The PDK used here is IHP SG13G2 with a modified .lib file: the timing, capacitance and power values were changed, while the .lef, .gds and wire RC files are unchanged. All results below are for the modified .lib, and differ from what the original PDK gives.

[config.mk]
export PLATFORM = ihp-sg13g2
export DESIGN_NAME = pipelined_left_shifter
export DESIGN_NICKNAME = d
export VERILOG_FILES = /design/src/rtl/pipelined_left_shifter.sv
export SDC_FILE = /design/constraint.sdc
export NUM_CORES = 1
export LEC_CHECK = 0
export ABC_AREA = 1
export BUFFER_PORTS_ARGS = -buffer_cell sg13g2_buf_4
export CAP_MARGIN = 10
export CORE_MARGIN = 25
export CORE_UTILIZATION = 30
export CTS_CLUSTER_SIZE = 5
export DETAILED_ROUTE_END_ITERATION = 10
export LIB_FILES = /design/modified/sg13g2_stdcell_typ_1p20V_25C.lib
export PLACE_DENSITY = 0.56
export SLEW_MARGIN = 40
export SYNTH_ARGS = -nofsm -noshare
export SYNTH_HDL_FRONTEND = slang
export SYNTH_SLANG_ARGS = --single-unit
[constraint.sdc]
create_clock -name clk -period 1.7 [get_ports clk]
set_clock_uncertainty 0.1 [all_clocks]
set_input_delay 0 -clock clk [delete_from_list [all_inputs] [get_ports clk]]
set_output_delay 0 -clock clk [all_outputs]
set_load 0.01 [all_outputs]
[src/rtl/pipelined_left_shifter.sv]
`default_nettype none
`timescale 1ns/1ps
// ============================================================================
//  Module      : pipelined_left_shifter
//  Description : Five-stage pipelined 32-bit left barrel shifter. It performs
//                either a logical shift left (zero fill) or a rotate left.
//                Stage k resolves shift-amount bit k, starting from the LSB.
//                A valid/ready handshake with a global stall lets the unit
//                sit directly in a backpressured execute pipe.
//  Ports       : clk       - rising-edge clock
//                rst_n     - asynchronous active-low reset
//                in_valid  - operand valid
//                in_ready  - pipeline accepts an operand this cycle
//                a         - operand
//                sel       - shift amount, 0..WIDTH-1
//                rotate    - 1 = rotate left, 0 = logical shift left
//                out_valid - b holds a valid result
//                out_ready - consumer takes b this cycle
//                b         - result
//  Revision    : 1.0 - initial release
// ============================================================================
module pipelined_left_shifter #(
    parameter int WIDTH = 32,
    parameter int SHW   = 5
) (
    input  logic             clk,
    input  logic             rst_n,
    input  logic             in_valid,
    output logic             in_ready,
    input  logic [WIDTH-1:0] a,
    input  logic [SHW-1:0]   sel,
    input  logic             rotate,
    output logic             out_valid,
    input  logic             out_ready,
    output logic [WIDTH-1:0] b
);

    // Per-stage inputs (w_*_in), per-stage combinational results (w_dout)
    // and per-stage registers (r_*). Index k is the stage number.
    logic [SHW-1:0][WIDTH-1:0] w_din;
    logic [SHW-1:0][WIDTH-1:0] w_dout;
    logic [SHW-1:0][SHW-1:0]   w_sel_in;
    logic [SHW-1:0]            w_rot_in;
    logic [SHW-1:0]            w_vld_in;

    logic [SHW-1:0][WIDTH-1:0] r_data;
    logic [SHW-1:0][SHW-1:0]   r_sel;
    logic [SHW-1:0]            r_rot;
    logic [SHW-1:0]            r_vld;

    logic                      w_adv;

    // The whole pipe moves as one: it advances whenever the output slot is
    // empty or is being drained this cycle.
    assign w_adv     = out_ready | ~r_vld[SHW-1];
    assign in_ready  = w_adv;
    assign out_valid = r_vld[SHW-1];
    assign b         = r_data[SHW-1];

    generate
        for (genvar k = 0; k < SHW; k++) begin : g_stage
            localparam int c_shamt = 1 << k;

            if (k == 0) begin : g_head
                assign w_din[k]    = a;
                assign w_sel_in[k] = sel;
                assign w_rot_in[k] = rotate;
                assign w_vld_in[k] = in_valid;
            end else begin : g_link
                assign w_din[k]    = r_data[k-1];
                assign w_sel_in[k] = r_sel[k-1];
                assign w_rot_in[k] = r_rot[k-1];
                assign w_vld_in[k] = r_vld[k-1];
            end

            // One 2:1 select per bit. Low bits vacated by the shift take the
            // bits that fall off the top when rotating, zero otherwise.
            for (genvar i = 0; i < WIDTH; i++) begin : g_bit
                if (i >= c_shamt) begin : g_mid
                    assign w_dout[k][i] = w_sel_in[k][k] ? w_din[k][i-c_shamt]
                                                         : w_din[k][i];
                end else begin : g_wrap
                    assign w_dout[k][i] = w_sel_in[k][k]
                                        ? (w_rot_in[k] & w_din[k][WIDTH-c_shamt+i])
                                        : w_din[k][i];
                end
            end
        end
    endgenerate

    // Data of bubble stages moves along with the valid bits; only the valid
    // bits carry meaning, so no per-stage enable is needed.
    always_ff @(posedge clk or negedge rst_n) begin
        if (!rst_n) begin
            r_data <= '0;
            r_sel  <= '0;
            r_rot  <= '0;
            r_vld  <= '0;
        end else if (w_adv) begin
            r_data <= w_dout;
            r_sel  <= w_sel_in;
            r_rot  <= w_rot_in;
            r_vld  <= w_vld_in;
        end
    end

    // The last stage's shift-control copies have no consumer downstream.
    logic w_unused_tail;
    assign w_unused_tail = ^{r_sel[SHW-1], r_rot[SHW-1]};

endmodule
`default_nettype wire

[ihp-sg13g2_excerpts/config.mk]
# From ihp-sg13g2/config.mk (excerpt)
# The design's config.mk overrides what is set with ?=.
export DONT_USE_CELLS += \
sg13g2_lgcp_1 \
sg13g2_sighold \
sg13g2_slgcp_1 \
sg13g2_dfrbp_2
export MIN_ROUTING_LAYER    ?= Metal2
export MAX_ROUTING_LAYER    ?= Metal5
[ihp-sg13g2_excerpts/tech.lef]
# From ihp-sg13g2/lef/sg13g2_tech.lef (excerpt)
LAYER Metal2
  TYPE ROUTING ;
  DIRECTION VERTICAL ;
  PITCH 0.48 ;
  WIDTH 0.20 ;
END Metal2
LAYER Metal3
  TYPE ROUTING ;
  DIRECTION HORIZONTAL ;
  PITCH 0.42 ;
  WIDTH 0.20 ;
END Metal3
LAYER Metal4
  TYPE ROUTING ;
  DIRECTION VERTICAL ;
  PITCH 0.48 ;
  WIDTH 0.20 ;
END Metal4
LAYER Metal5
  TYPE ROUTING ;
  DIRECTION HORIZONTAL ;
  PITCH 0.42 ;
  WIDTH 0.20 ;
END Metal5
# From ihp-sg13g2/lef/sg13g2_stdcell.lef (excerpt)
SITE CoreSite
  CLASS CORE ;
  SIZE 0.48 BY 3.78 ;
END CoreSite
[ihp-sg13g2_excerpts/setRC.tcl]
# From ihp-sg13g2/setRC.tcl (excerpt)
# Resistance in kohm and capacitance in pF, per um of wire. Final timing uses extracted values instead.
set_layer_rc -layer Metal2 -resistance 2.53519E-03 -capacitance 1.69121E-04
set_layer_rc -layer Metal3 -resistance 1.54329E-03 -capacitance 1.82832E-04
set_layer_rc -layer Metal4 -resistance 6.31424E-04 -capacitance 1.66454E-04
set_layer_rc -layer Metal5 -resistance 6.84051E-04 -capacitance 8.57431E-05
set_wire_rc -signal -resistance 2.07259E-03 -capacitance 1.73072E-04
set_wire_rc -clock -resistance 2.48603E-03 -capacitance 1.44812E-04
[ihp-sg13g2_excerpts/modified/cells.lib]
/* modified .lib (not the original values) */
/* An excerpt, not the whole library; the values are the modified ones that the flow read. It holds,
   for a selection of cell families, the type with the most total area after synthesis of run 1. It
   also covers part of the worst setup path after layout of run 1. Delay tables are given for some
   arcs of that path, cut to the rows and columns near its slews and loads. The other tables are
   samples, cut to their first index points. Other cells, attributes and tables are omitted. */
/* /design/modified/sg13g2_stdcell_typ_1p20V_25C.lib (modified) */
library (sg13g2_stdcell_typ_1p20V_25C) {
  delay_model : table_lookup;
  capacitive_load_unit (1,pf);
  leakage_power_unit : "1pW";
  time_unit : "1ns";
  voltage_unit : "1V";
  nom_voltage : 1.2;
  power_lut_template (POWER_7x7ds1) {
    variable_1 : input_transition_time;
    variable_2 : total_output_net_capacitance;
  }
  lu_table_template (TIMING_DELAY_7x7ds1) {
    variable_1 : input_net_transition;
    variable_2 : total_output_net_capacitance;
  }
  power_lut_template (passive_POWER_7x1ds1) {
    variable_1 : input_transition_time;
  }
  cell (sg13g2_a21oi_1) {
    area : 9.072;
    cell_leakage_power : 174.005;
    pin (Y) {
      direction : "output";
      function : "!((A1*A2)+B1)";
      max_capacitance : 0.3;
      timing () {
        related_pin : "A1";
        timing_sense : negative_unate;
        timing_type : combinational;
        cell_rise (TIMING_DELAY_7x7ds1) {
          index_1 ("0.0186, 0.0966, 0.174");
          index_2 ("0.001, 0.0234");
          values ( \
            "0.0797473, 0.303795", \
            "0.123501, 0.358975", \
            "0.147452, 0.405368" \
          );
        }
      }
    }
    pin (A1) {
      direction : "input";
      capacitance : 0.00232072;
    }
    pin (A2) {
      direction : "input";
      capacitance : 0.00234811;
    }
    pin (B1) {
      direction : "input";
      capacitance : 0.00221628;
    }
  }
  cell (sg13g2_buf_4) {
    area : 14.5152;
    cell_leakage_power : 583.622;
    pin (X) {
      direction : "output";
      function : "A";
      max_capacitance : 1.2;
      timing () {
        related_pin : "A";
        timing_sense : positive_unate;
        timing_type : combinational;
        cell_fall (TIMING_DELAY_7x7ds1) {
          index_1 ("0.0186, 0.0966, 0.174");
          index_2 ("0.001, 0.0936");
          values ( \
            "0.0655668, 0.132978", \
            "0.104837, 0.173308", \
            "0.130751, 0.201412" \
          );
        }
      }
    }
    pin (A) {
      direction : "input";
      capacitance : 0.00348002;
    }
  }
  cell (sg13g2_dfrbpq_1) {
    area : 48.9888;
    cell_leakage_power : 510.516;
    pin (Q) {
      direction : "output";
      function : "IQ";
      max_capacitance : 0.3;
      timing () {
        related_pin : "CLK";
        timing_sense : non_unate;
        timing_type : rising_edge;
        cell_rise (TIMING_DELAY_7x7ds1) {
          index_1 ("0.0186, 0.0966");
          index_2 ("0.001, 0.0234");
          values ( \
            "0.279798, 0.396585", \
            "0.347051, 0.464867" \
          );
        }
      }
    }
    pin (CLK) {
      direction : "input";
      capacitance : 0.00243732;
      internal_power () {
        rise_power (passive_POWER_7x1ds1) {
          index_1 ("0.0186, 0.0966, 0.174");
          values ( \
            "0.0111573, 0.0107671, 0.0107938" \
          );
        }
      }
    }
    pin (D) {
      direction : "input";
      capacitance : 0.00124927;
    }
    pin (RESET_B) {
      direction : "input";
      capacitance : 0.00447626;
    }
    ff (IQ,IQN) {
      clear : "RESET_B'";
      clocked_on : "CLK";
      next_state : "D";
    }
  }
  cell (sg13g2_inv_1) {
    area : 5.4432;
    cell_leakage_power : 90.7246;
    pin (Y) {
      direction : "output";
      function : "!(A)";
      max_capacitance : 0.3;
      internal_power () {
        related_pin : "A";
        rise_power (POWER_7x7ds1) {
          index_1 ("0.0186, 0.0966");
          index_2 ("0.001, 0.0234");
          values ( \
            "0.00162466, 0.00208921", \
            "0.00162417, 0.00183061" \
          );
        }
      }
    }
    pin (A) {
      direction : "input";
      capacitance : 0.00235131;
    }
  }
  cell (sg13g2_inv_2) {
    area : 7.2576;
    pin (Y) {
      direction : "output";
      function : "!(A)";
      max_capacitance : 0.6;
      timing () {
        related_pin : "A";
        timing_sense : negative_unate;
        timing_type : combinational;
        cell_fall (TIMING_DELAY_7x7ds1) {
          index_1 ("0.0186, 0.0966");
          index_2 ("0.001, 0.0468");
          values ( \
            "0.0292417, 0.121117", \
            "0.0578286, 0.198151" \
          );
        }
      }
    }
    pin (A) {
      direction : "input";
      capacitance : 0.0046534;
    }
  }
  cell (sg13g2_nand2_1) {
    area : 7.2576;
    cell_leakage_power : 83.683;
    pin (Y) {
      direction : "output";
      function : "!(A*B)";
      max_capacitance : 0.3;
      timing () {
        related_pin : "A";
        timing_sense : negative_unate;
        timing_type : combinational;
        cell_rise (TIMING_DELAY_7x7ds1) {
          index_1 ("0.0186, 0.0966, 0.174");
          index_2 ("0.001, 0.0234, 0.039");
          values ( \
            "0.0402109, 0.153743, 0.23027", \
            "0.0773589, 0.229238, 0.308495", \
            "0.0958974, 0.289055, 0.377778" \
          );
        }
      }
    }
    pin (A) {
      direction : "input";
      capacitance : 0.00227988;
    }
    pin (B) {
      direction : "input";
      capacitance : 0.00235271;
    }
  }
  cell (sg13g2_nor2_1) {
    area : 7.2576;
    cell_leakage_power : 147.604;
    pin (Y) {
      direction : "output";
      function : "!(A+B)";
      max_capacitance : 0.3;
      internal_power () {
        related_pin : "B";
        rise_power (POWER_7x7ds1) {
          index_1 ("0.0186, 0.0966, 0.174");
          index_2 ("0.001, 0.0234");
          values ( \
            "0.00294143, 0.0034916", \
            "0.00283158, 0.00315806", \
            "0.0030345, 0.00312893" \
          );
        }
      }
    }
    pin (A) {
      direction : "input";
      capacitance : 0.00322312;
    }
    pin (B) {
      direction : "input";
      capacitance : 0.0030942;
    }
  }
  cell (sg13g2_nor2_2) {
    area : 10.8864;
    pin (Y) {
      direction : "output";
      function : "!(A+B)";
      max_capacitance : 0.3;
      timing () {
        related_pin : "B";
        timing_sense : negative_unate;
        timing_type : combinational;
        cell_rise (TIMING_DELAY_7x7ds1) {
          index_1 ("0.0186, 0.0966");
          index_2 ("0.0234, 0.039");
          values ( \
            "0.116201, 0.169621", \
            "0.155893, 0.210512" \
          );
        }
      }
    }
    pin (A) {
      direction : "input";
      capacitance : 0.00615152;
    }
    pin (B) {
      direction : "input";
      capacitance : 0.00594058;
    }
  }
  cell (sg13g2_o21ai_1) {
    area : 9.072;
    cell_leakage_power : 115.242;
    pin (Y) {
      direction : "output";
      function : "!((A1+A2)*B1)";
      max_capacitance : 0.3;
      timing () {
        related_pin : "A1";
        timing_sense : negative_unate;
        timing_type : combinational;
        cell_rise (TIMING_DELAY_7x7ds1) {
          index_1 ("0.0186, 0.0966");
          index_2 ("0.001, 0.0234, 0.039");
          values ( \
            "0.107615, 0.360039, 0.532884", \
            "0.153511, 0.412212, 0.585512" \
          );
        }
      }
    }
    pin (A1) {
      direction : "input";
      capacitance : 0.00313554;
    }
    pin (A2) {
      direction : "input";
      capacitance : 0.00310676;
    }
    pin (B1) {
      direction : "input";
      capacitance : 0.00298496;
    }
  }
}
# results with the modified .lib
The excerpt's cells in the synthesized netlist of run 1
{"cell": "dfrbpq_1", "count": 179, "area_um2": 8769.0}
{"cell": "nor2_1", "count": 547, "area_um2": 3969.9}
{"cell": "inv_1", "count": 166, "area_um2": 903.6}
{"cell": "nor2_2", "count": 51, "area_um2": 555.2}
{"cell": "buf_4", "count": 34, "area_um2": 493.5}
{"cell": "nand2_1", "count": 28, "area_um2": 203.2}
{"cell": "a21oi_1", "count": 14, "area_um2": 127.0}
{"cell": "o21ai_1", "count": 6, "area_um2": 54.4}
{"cell": "inv_2", "count": 1, "area_um2": 7.3}
{"cell": "other types (8)", "count": 282, "area_um2": 2825.0}
{"cell": "all cells", "count": 1308, "area_um2": 17908.1}

Cell delays on the worst setup path of the routed design of run 1
Extracted parasitics: loads include the wires, and delays are computed at the effective capacitance, not at the whole load.
{"block": "layout_launch", "path_type": "register to output", "launch_clock_arrival_ns": 0.3779}
{"cell": "dfrbpq_1", "pins": "CLK -> Q", "edge_in_out": "rise -> rise", "wire_delay_in_ns": 0.0000, "input_transition_ns": 0.0251, "load_pF": 0.0102, "arc_delay_ns": 0.3334}
{"cell": "inv_2", "pins": "A -> Y", "edge_in_out": "rise -> fall", "wire_delay_in_ns": 0.0001, "input_transition_ns": 0.0909, "load_pF": 0.0064, "arc_delay_ns": 0.0718}
{"cell": "nor2_2", "pins": "B -> Y", "edge_in_out": "fall -> rise", "wire_delay_in_ns": 0.0001, "input_transition_ns": 0.0468, "load_pF": 0.0258, "arc_delay_ns": 0.1386}
{"cell": "inv_4", "pins": "A -> Y", "edge_in_out": "rise -> fall", "wire_delay_in_ns": 0.0003, "input_transition_ns": 0.1424, "load_pF": 0.0429, "arc_delay_ns": 0.1388}
{"cell": "buf_2", "pins": "A -> X", "edge_in_out": "fall -> fall", "wire_delay_in_ns": 0.0005, "input_transition_ns": 0.1039, "load_pF": 0.0408, "arc_delay_ns": 0.1611}
{"cell": "buf_2", "pins": "A -> X", "edge_in_out": "fall -> fall", "wire_delay_in_ns": 0.0012, "input_transition_ns": 0.0800, "load_pF": 0.0351, "arc_delay_ns": 0.1427}
{"cell": "buf_4", "pins": "A -> X", "edge_in_out": "fall -> fall", "wire_delay_in_ns": 0.0002, "input_transition_ns": 0.0698, "load_pF": 0.0182, "arc_delay_ns": 0.1039}
{"block": "layout_capture", "arrival_time_ns": 1.4710, "required_time_ns": 1.6000, "setup_slack_ns": 0.1290}

# results with the modified .lib
==> results.ini, run 1 <==
[run_status]
status=complete, but fails checks
failed_checks=max-fanout violations

[yosys]
synth.top_cell.area_share_pct=49.0
synthesis.yosys.warnings=1
syn_nets=1350
synthTopCellsByArea=dfrbpq_1, nor2_1, nor3_1
syn_inst=1308
synth_common_cells=nor2_1, dfrbpq_1, inv_1
ys_seq_area_share_pct=49.0
synth_cell_type_count=17
yosysTopAreaCell=dfrbpq_1
synth_ff_type=dfrbpq_1
avgSynthCellArea_um2=13.7
yosysMostFrequentCell=nor2_1
synth-seq-cells=179
syn_area_um2=17900

[sta]
report.final.slew_viol_count=0
rsz0062_at_grt=no
final_hold_viol_count=0
tns_ns=0
relSlewSlack_pct=87.5
min_period_over_period_pct=92.4
setup_viol=0
worst_pin_slew_ns=0.314
fin_ws_ns=0.129
period_minus_slack_ns=1.57
max_freq_mhz=637
drv_fanout=1

[drt]
dr_wl_metal4_um=651
num_vias=8199
wl_per_cell_um=20.8
dr_wl_metal3_um=15200
first_iter_violations=324
vias_per_cell=5.34
postRouteAntennaNets=0
wl_metal2_um=16100
firstDrtPassIters=4
drt_wl_total_um=31900
drc=0

[floorplanning]
die_y_um=294
core_um2=59000
die_area_um2=86600
start_util_pct=30.4
taps=0
rows=64
die_width_um=294
ioPinCount=76

[grt]
grt_max_degree=17
grt_first_pass_wirelength_um=50900
antenna_found_initial=0
grt_pass1_vias=8477
grt_remaining_overflow=0
grt.total_usage_pct=4.93

[placed_design]
portBuffers=75
gp_congestion=0.487
dp_hpwl_um=25400
place_area_um2=18800
dp_slack_ns=0.146

[layout]
area_growth_pct=18.2
final_nets=1565
drive_gt1_share_pct=14.6
diodes=0
final_util_pct=35.9
final_cell_area_um2=21200

[worst_setup_path]
critical_path_depth=6
cp_max_fo=8
r2r-end=r_data[26]$_DFFE_PN0P_
crit_family=buffers and inverters
ff2ff_setup_slack_ns=0.17
worstPathCellList=inv_2 > nor2_2 > inv_4 > buf_2 > buf_2 > buf_4
crit_arrival_ns=1.47
critPathKind=reg2out
worst_setup_path_end_kind=output port
reg2reg_depth=7
critical-path-max-stage-delay_ns=0.33
cp_common_cell=buf_2
cp-start-kind=flip-flop
worstReg2RegStart=r_vld[4]$_DFFE_PN0P_
path_buf_inv=5
slowest_stage=dfrbpq_1
required_ns=1.60
setup.worst_path.start=r_vld[4]$_DFFE_PN0P_

[min_path]
worstHoldStart=out_ready
worstHoldPathCells=5
worstHoldPathType=in2reg
min_to=r_data[106]$_DFFE_PN0P_

[clock_network]
htree_levels=5
cts_tree=built
cts_made_buffers=49
insertion_delay_ns=0.39
root_buffer=buf_8
clock-sinks=179
cts_buffer_depth=3
clkTransAtPathRegs_ns=0.03

[job]
maxCapViolations=0

[pwr]
power_density_nw_per_um2=1010
vdd_ir_drop_max_mv=12.5
p_leak_nw=4290

## through the flow
stage	hold slack, ns	cells	power [W]
floorplan	0.0735	1308	0.0138
global placement	0.151	1429	0.0153
detailed placement	0.155	1429	0.0154
CTS	0.00600	1534	0.0216
global route	0.0384	1534	0.0226
finish	0.0277	1534	0.0214
## layer usage
layer	share of wire, %	global-route usage, %
Metal2	50	11.4
Metal3	48	8.51
Metal4	2.0	0.0749
Metal5	0	0
## registers in the layout, summed over array words and instances (netlist names)
signal / cells
r_sel: 10
r_data: 128
b: 32
r_vld: 5
r_rot: 4
## worst max-delay path by stage
stage                                  end  slack (ns)
floorplan           r_data[42]$_DFFE_PN0P_        0.40
global placement      r_vld[1]$_DFFE_PN0P_        0.20
detailed placement  r_data[26]$_DFFE_PN0P_        0.15
CTS                               in_ready        0.05
global route                      in_ready        0.02
finish                            in_ready        0.13
## worst reg2reg max path: stages (launching register included)
cell and delay [ns]:
dfrbpq_1 0.33, inv_2 0.07, nor2_2 0.14, buf_4 0.17
buf_1 0.19, buf_1 0.16, nor3_1 0.08, nor2_1 0.07
## area by class of cell
class | instances | area (um2)
multi-input cells | 849 | 6750
flip-flops and latches | 179 | 8770
inverters | 173 | 976
clock buffers | 62 | 1620
fillers | 3803 | 37800
repair buffers | 271 | 3040
## cell families (layout without fill, tap and decap cells)
| logic type | after synthesis | count (layout) | share of synthesized area, % |
|---|---|---|---|
| AOI/OAI and AO/OA | 20 | 20 | 1.01 |
| buffers and inverters | 280 | 506 | 13.3 |
| DFF | 179 | 179 | 49.0 |
| and+or+nand+nor | 829 | 829 | 36.7 |
## cells in the final DEF, fill, tap and decap left out
master         instances
dlygate4sd3_1         43
buf_8                 37
nor2b_1               31
inv_4                  6
inv_1                166
buf_2                 32
o21ai_1                6
a21oi_1               14
nor3_1               156
buf_1                124
nand2b_1              16
nand2_1               28
nor2_1               547
dfrbpq_1             179
nor2_2                51
inv_2                  1
buf_16                16
buf_4                 81
## power by group
part	internal (W)	switching, W
Sequential	0.00846	0.000662
Clock	0.00475	0.00125
Combinational	0.00319	0.00307
## timing repair
| action | CTS | global route |
|---|---|---|
| setup buffers | 0 | 0 |
| endpoints found under the setup margin | 0 | 1 |
| hold buffers | 43 | 0 |
| gates resized for setup | 0 | 1 |
| endpoints found under the hold margin | 39 | 0 |
Power figures use the tool's default switching activity.
==> inputs of run 2 (changes only) <==
- CORE_UTILIZATION: 30 -> 31
- PLACE_DENSITY: 0.56 -> 0.57
- TNS_END_PERCENT: not set -> 50
# results with the modified .lib
==> run 2 against run 1 <==
- first-iteration DRC count grew 15%
- worst setup slack got worse by 0.035 ns
- the run still ends with max-fanout violations unresolved
- utilization rose by 1.3 points
- sequential power about the same
==> results.ini, run 2 (synthesis results as in run 1) <==
[floorplanning]
taps=0  ; unchanged
start_util_pct=31.4  ; +1.0 points
core_um2=57000  ; -3.3%
ioPinCount=76  ; unchanged
die_y_um=290  ; -1.4%
rows=63  ; -1.6%
die_width_um=290  ; -1.4%
die_area_um2=84300  ; -2.7%

[sta]
period_minus_slack_ns=1.61  ; +0.0351 ns
drv_fanout=1  ; unchanged
report.final.slew_viol_count=0  ; unchanged
setup_viol=0  ; unchanged
worst_pin_slew_ns=0.287  ; -0.0269 ns
min_period_over_period_pct=94.5  ; +2.1 points
worst_hold_slack_ns=0.0925  ; +0.0648 ns
fin_ws_ns=0.0939  ; -0.0351 ns
max_freq_mhz=623  ; -2.2%
relSlewSlack_pct=88.6  ; +1.1 points
tns_ns=0  ; unchanged
final_hold_viol_count=0  ; unchanged

[min_path]
worstHoldPathType=in2reg

[placed_design]
portBuffers=75  ; unchanged
gp_congestion=0.501  ; +2.9%
dp_slack_ns=0.140  ; -0.00588 ns
place_area_um2=18800  ; about the same
dp_hpwl_um=25000  ; -1.6%

[worst_setup_path]
crit_arrival_ns=1.67  ; +0.20 ns
worstSetupEndpoint=r_data[25]$_DFFE_PN0P_
slowest_stage=dlygate4sd3_1
reg2reg_depth=7  ; unchanged
worstPathCellList=inv_2 > nor2_2 > buf_8 > buf_2 > nor3_1 > dlygate4sd3_1 > nor2_1
worstReg2RegStart=r_vld[4]$_DFFE_PN0P_
critical_path_depth=7  ; +1
crit_family=buffers and inverters
cp_max_fo=6  ; -2
required_ns=1.77  ; +0.17 ns
ff2ff_setup_slack_ns=0.09  ; -0.08 ns
cp-start-kind=flip-flop
critPathKind=reg2reg
worst_setup_path_end_kind=flip-flop
setup.worst_path.start=r_vld[4]$_DFFE_PN0P_
r2r-end=r_data[25]$_DFFE_PN0P_
critical-path-max-stage-delay_ns=0.40  ; +0.07 ns
path_buf_inv=4  ; -1

[clock_network]
cts_tree=built
htree_levels=5  ; unchanged
clkTransAtPathRegs_ns=0.03  ; about the same
clock-sinks=179  ; unchanged
cts_made_buffers=49  ; unchanged
root_buffer=buf_8
cts_buffer_depth=3  ; unchanged
insertion_delay_ns=0.38  ; about the same

[grt]
antenna_found_initial=0  ; unchanged
grt_pass1_vias=8719  ; +2.9%
grt_remaining_overflow=0  ; unchanged
grt.total_usage_pct=5.01  ; +0.079 points
grt_first_pass_wirelength_um=51400  ; +1.2%
grt_max_degree=17  ; unchanged

[drt]
vias_per_cell=5.37  ; +0.41%
drc=0  ; unchanged
postRouteAntennaNets=0  ; unchanged
first_iter_violations=371  ; +15%
drt_wl_total_um=31800  ; -0.34%
firstDrtPassIters=5  ; +1
num_vias=8286  ; +1.1%
wl_per_cell_um=20.6  ; -0.98%

[pwr]
p_int_w=0.0164  ; about the same
vdd_ir_drop_max_mv=13.2  ; +5.6%
switching_share_pct=23.2  ; -0.086 points
power_frac_clock_pct=28.0  ; about the same
comb_power_share_pct=29.3  ; about the same
p_seq_share_pct=42.7  ; about the same
p_leak_nw=4040  ; -5.6%
power_density_nw_per_um2=1010  ; -0.36%
switching_power_w=0.00496  ; -0.41%

[layout]
final_util_pct=37.2  ; +1.3 points
nFillCells=3692  ; -2.9%
diodes=0  ; unchanged
mostFrequentLayoutCell=nor2_1
drive_gt1_share_pct=13.9  ; -0.68 points
final_cell_area_um2=21200  ; +0.32%
final_nets=1575  ; +0.64%
area_growth_pct=18.6
layout_common_cells=nor2_1, dfrbpq_1, inv_1, nor3_1, buf_1
regMostFlops=r_data
largest_reg_flops=128  ; unchanged

[job]
maxCapViolations=0  ; unchanged

[run_status]
failed_checks=max-fanout violations
status=complete, but fails checks

run 2: cell type report:
cell class                      instances  area, um2  share of cell area (%)
Inverter                              173        976                    4.60
Multi-Input combinational cell        849       6750                    31.8
Sequential cell                       179       8770                    41.3
Timing Repair Buffer                  281       3110                    14.6
Clock buffer                           62       1620                    7.64
run 2: worst min path at each step:
stage | from | endpoint | slack [ns] | cells past startpoint
detailed placement | sel[2] | r_sel[2]$_DFFE_PN0P_ | 0.16 | 3
finish | out_ready | r_vld[2]$_DFFE_PN0P_ | 0.09 | 6
CTS | out_ready | r_sel[7]$_DFFE_PN0P_ | 0.07 | 6
floorplan | rst_n | b[0]$_DFFE_PN0P_ | 0.07 | 0
global placement | sel[2] | r_sel[2]$_DFFE_PN0P_ | 0.15 | 3
global route | out_ready | r_vld[2]$_DFFE_PN0P_ | 0.11 | 6
run 2: metal layers:
layer	wire [um]	vias to the layer above	global-route usage, %	part of all wire (%)
Metal5	0	-	0	0
Metal4	814	0	0.116	2.6
Metal3	15500	127	8.89	49
Metal2	15500	3653	11.2	49
Metal1	-	4506	-	-
run 2: through the flow:
step | instances | total power (W)
after floorplan | 1308 | 0.0138
after global placement | 1436 | 0.0153
after detailed placement | 1436 | 0.0153
after CTS | 1543 | 0.0215
after global routing | 1544 | 0.0226
final | 1544 | 0.0214
run 2: repair_timing:
action	4_1_cts	5_1_grt
setup buffers	0	1
hold buffers	45	0
setup endpoints to repair	0	6
hold endpoints to repair	39	0
gates resized for setup	0	4
run 2: power groups by stage:
| stage | Combinational [W] | Clock [W] | Sequential, W |
|---|---|---|---|
| global route | 0.00702 | 0.00624 | 0.00930 |
| floorplan | 0.00490 | 0 | 0.00893 |
| detailed placement | 0.00613 | 0 | 0.00920 |
| finish | 0.00625 | 0.00599 | 0.00913 |
| global placement | 0.00609 | 0 | 0.00918 |
| CTS | 0.00630 | 0.00605 | 0.00916 |
run 2: worst register-to-register path, delay by kind of cell (launching register included):
family	cells	stage delay (ns)
buf+inv	4	0.71
flops	1	0.33
simple gates	3	0.25
==> inputs of run 3 (changes only) <==
--- a/config.mk
+++ b/config.mk
@@ -8,3 +8,3 @@
 export ABC_AREA = 1
-export BUFFER_PORTS_ARGS = -buffer_cell sg13g2_buf_4
+export BUFFER_PORTS_ARGS = -buffer_cell sg13g2_buf_2
 export CAP_MARGIN = 10
@@ -15,3 +15,3 @@
 export LIB_FILES = /design/modified/sg13g2_stdcell_typ_1p20V_25C.lib
-export PLACE_DENSITY = 0.57
+export PLACE_DENSITY = 0.51
 export SLEW_MARGIN = 40
==> constraint.sdc (replaced) <==
create_clock -name clk -period 1.7 [get_ports clk]
set_clock_uncertainty 0.1 [all_clocks]
set_input_delay 0.34 -clock clk [delete_from_list [all_inputs] [get_ports clk]]
set_output_delay 0.34 -clock clk [all_outputs]
set_load 0.01 [all_outputs]
# results with the modified .lib
==> run 3 against run 2 <==
- the flow still finishes with violations (max-fanout violations)
- cell count fell by 2.4%
- worst setup slack got worse by 0.021 ns
- register-to-register slack got worse by 0.02 ns
- clock-buffer cell count did not move
- critical path type unchanged
- largest cell class unchanged
- flip-flop and latch count did not move
- hold slack improved by 0.0077 ns
- critical endpoint is now r_data[113]$_DFFE_PN0P_
- clock power rose by 1%
==> results.ini, run 3 (synthesis results as in run 1) <==
[worst_setup_path]
cp_common_cell=buf_2
worst_setup_path_end_kind=flip-flop
reg2reg_depth=8  ; +1
crit_arrival_ns=1.69  ; +0.02 ns
cp-start-kind=flip-flop
required_ns=1.76  ; about the same
cp_max_fo=8  ; +2
slowest_stage=dfrbpq_1
r2r-end=r_data[113]$_DFFE_PN0P_
worstPathCellList=inv_2 > nor2_2 > buf_2 > buf_2 > buf_1 > buf_2 > nor3_1 > nor2_1
worstReg2RegStart=r_vld[4]$_DFFE_PN0P_
ff2ff_setup_slack_ns=0.07  ; -0.02 ns
critical-path-max-stage-delay_ns=0.32  ; -0.08 ns
critPathKind=reg2reg

[sta]
worst_pin_slew_ns=0.329  ; +0.0419 ns
tns_ns=0  ; unchanged
report.final.slew_viol_count=0  ; unchanged
relSlewSlack_pct=86.9  ; -1.7 points
period_minus_slack_ns=1.63  ; +0.0210 ns
setup_viol=0  ; unchanged
worst_hold_slack_ns=0.100  ; +0.00770 ns
rsz0062_at_grt=yes
final_hold_viol_count=0  ; unchanged
drv_fanout=1  ; unchanged
min_period_over_period_pct=95.7  ; +1.2 points
max_freq_mhz=615  ; -1.3%

[clock_network]
insertion_delay_ns=0.38  ; about the same
htree_levels=5  ; unchanged
root_buffer=buf_8
cts_tree=built
cts_made_buffers=49  ; unchanged
clkTransAtPathRegs_ns=0.03  ; about the same
cts_buffer_depth=3  ; unchanged
postCtsHoldBufs=0  ; -100%
clock-sinks=179  ; unchanged

[grt]
grt_remaining_overflow=0  ; unchanged
grt_first_pass_wirelength_um=51600  ; +0.32%
grt_pass1_vias=8509  ; -2.4%
grt_max_degree=17  ; unchanged
grt.total_usage_pct=5.13  ; +0.12 points
antenna_found_initial=0  ; unchanged

[floorplanning]
start_util_pct=31.4  ; unchanged
core_um2=57000  ; unchanged
die_area_um2=84300  ; unchanged
rows=63  ; unchanged
die_width_um=290  ; unchanged
ioPinCount=76  ; unchanged
taps=0  ; unchanged
die_y_um=290  ; unchanged

[placed_design]
portBuffers=75  ; unchanged
dp_hpwl_um=25300  ; +1.4%
dp.cells=1439  ; +0.21%
gp_congestion=0.499  ; -0.48%

[drt]
drt_wl_total_um=32500  ; +2.1%
firstDrtPassIters=4  ; -1
first_iter_violations=344  ; -7.3%
wl_metal2_um=16000  ; +3.1%
num_vias=8130  ; -1.9%
dr_wl_metal4_um=634  ; -22%
wl_per_cell_um=21.6  ; +4.6%
dr_wl_metal3_um=15900  ; +2.4%
vias_per_cell=5.39  ; +0.53%
top_layer_used=Metal4
postRouteAntennaNets=0  ; unchanged
drc=0  ; unchanged

[pwr]
p_leak_nw=4090  ; +1.0%
power_density_nw_per_um2=1040  ; +3.7%
finalPower_w=0.0213  ; -0.24%
vdd_ir_drop_max_mv=14.0  ; +5.9%

[layout]
largest_reg_flops=128  ; unchanged
seq_area_um2=8770  ; about the same
final_util_pct=35.8  ; -1.4 points
multi_input_area_um2=6750  ; unchanged
layout_common_cells=nor2_1, dfrbpq_1, inv_1, nor3_1, buf_2
area_growth_pct=14.1
diodes=0  ; unchanged
nFillCells=3798  ; +2.9%
regMostFlops=r_data
stdcell_count=1507  ; -2.4%
final_nets=1538  ; -2.3%
drive_gt1_share_pct=16.5  ; +2.5 points
mostFrequentLayoutCell=nor2_1

[run_status]
status=complete, but fails checks
failed_checks=max-fanout violations

[min_path]
worstHoldPathType=in2reg
worstHoldPathCells=3  ; -3
min_to=r_sel[4]$_DFFE_PN0P_
worstHoldStart=sel[4]

[job]
maxCapViolations=0  ; unchanged

-- run 3: changes by cell type in the layout (fill, tap and decap cells not counted), moves of 3 or more --
cell	before	now
buf_2	25	119
buf_4	77	9
dlygate4sd3_1	45	0
buf_1	142	116
buf_8	38	43
buf_16	16	19
-- run 3: layout make-up --
cell class	count	share of cell area (%)
inverter	173	4.81
clock buffer	62	7.94
timing repair buffer	244	11.3
sequential	179	42.9
multi-input combinational	849	33.0
-- run 3: what timing repair did --
item	in CTS	in global routing
endpoints found under the setup margin	1	67
gates resized for setup	1	8
setup buffers	3	3
pin swaps	1	1
-- run 3: how the worst max path moves through the flow --
stage | to | cells after the start | start | slack, ns
after global placement | r_data[94]$_DFFE_PN0P_ | 7 | out_ready | 0.08
after global routing | r_vld[1]$_DFFE_PN0P_ | 8 | r_vld[4]$_DFFE_PN0P_ | -0.03
after floorplan | r_data[42]$_DFFE_PN0P_ | 9 | r_vld[4]$_DFFE_PN0P_ | 0.40
after CTS | in_ready | 5 | r_vld[4]$_DFFE_PN0P_ | 0.004
after detailed placement | r_data[94]$_DFFE_PN0P_ | 7 | out_ready | 0.04
final | r_data[113]$_DFFE_PN0P_ | 8 | r_vld[4]$_DFFE_PN0P_ | 0.07
-- run 3: critical path, delay by kind of cell (launching register included) --
family        cells  cell delay, ns
simple gates      3            0.31
buf+inv           5            0.67
flops             1            0.32
-- run 3: per-stage QoR --
step / setup slack, ns / instance area [um2]
floorplan: 0.399 / 17900
global placement: 0.0789 / 18700
detailed placement: 0.0407 / 18700
CTS: 0.00421 / 20300
global route: -0.0253 / 20400
finish: 0.0729 / 20400
-- run 3: report_power, final --
part	switching (W)	internal [W]
Clock	0.00129	0.00475
Combinational	0.00309	0.00307
Sequential	0.000662	0.00846
-- run 3: layer usage --
metal / track usage (%) / up-vias
Metal3: 9.13 / 116
Metal1: - / 4428
Metal4: 0.0353 / 0
Metal5: 0 / -
Metal2: 11.6 / 3586
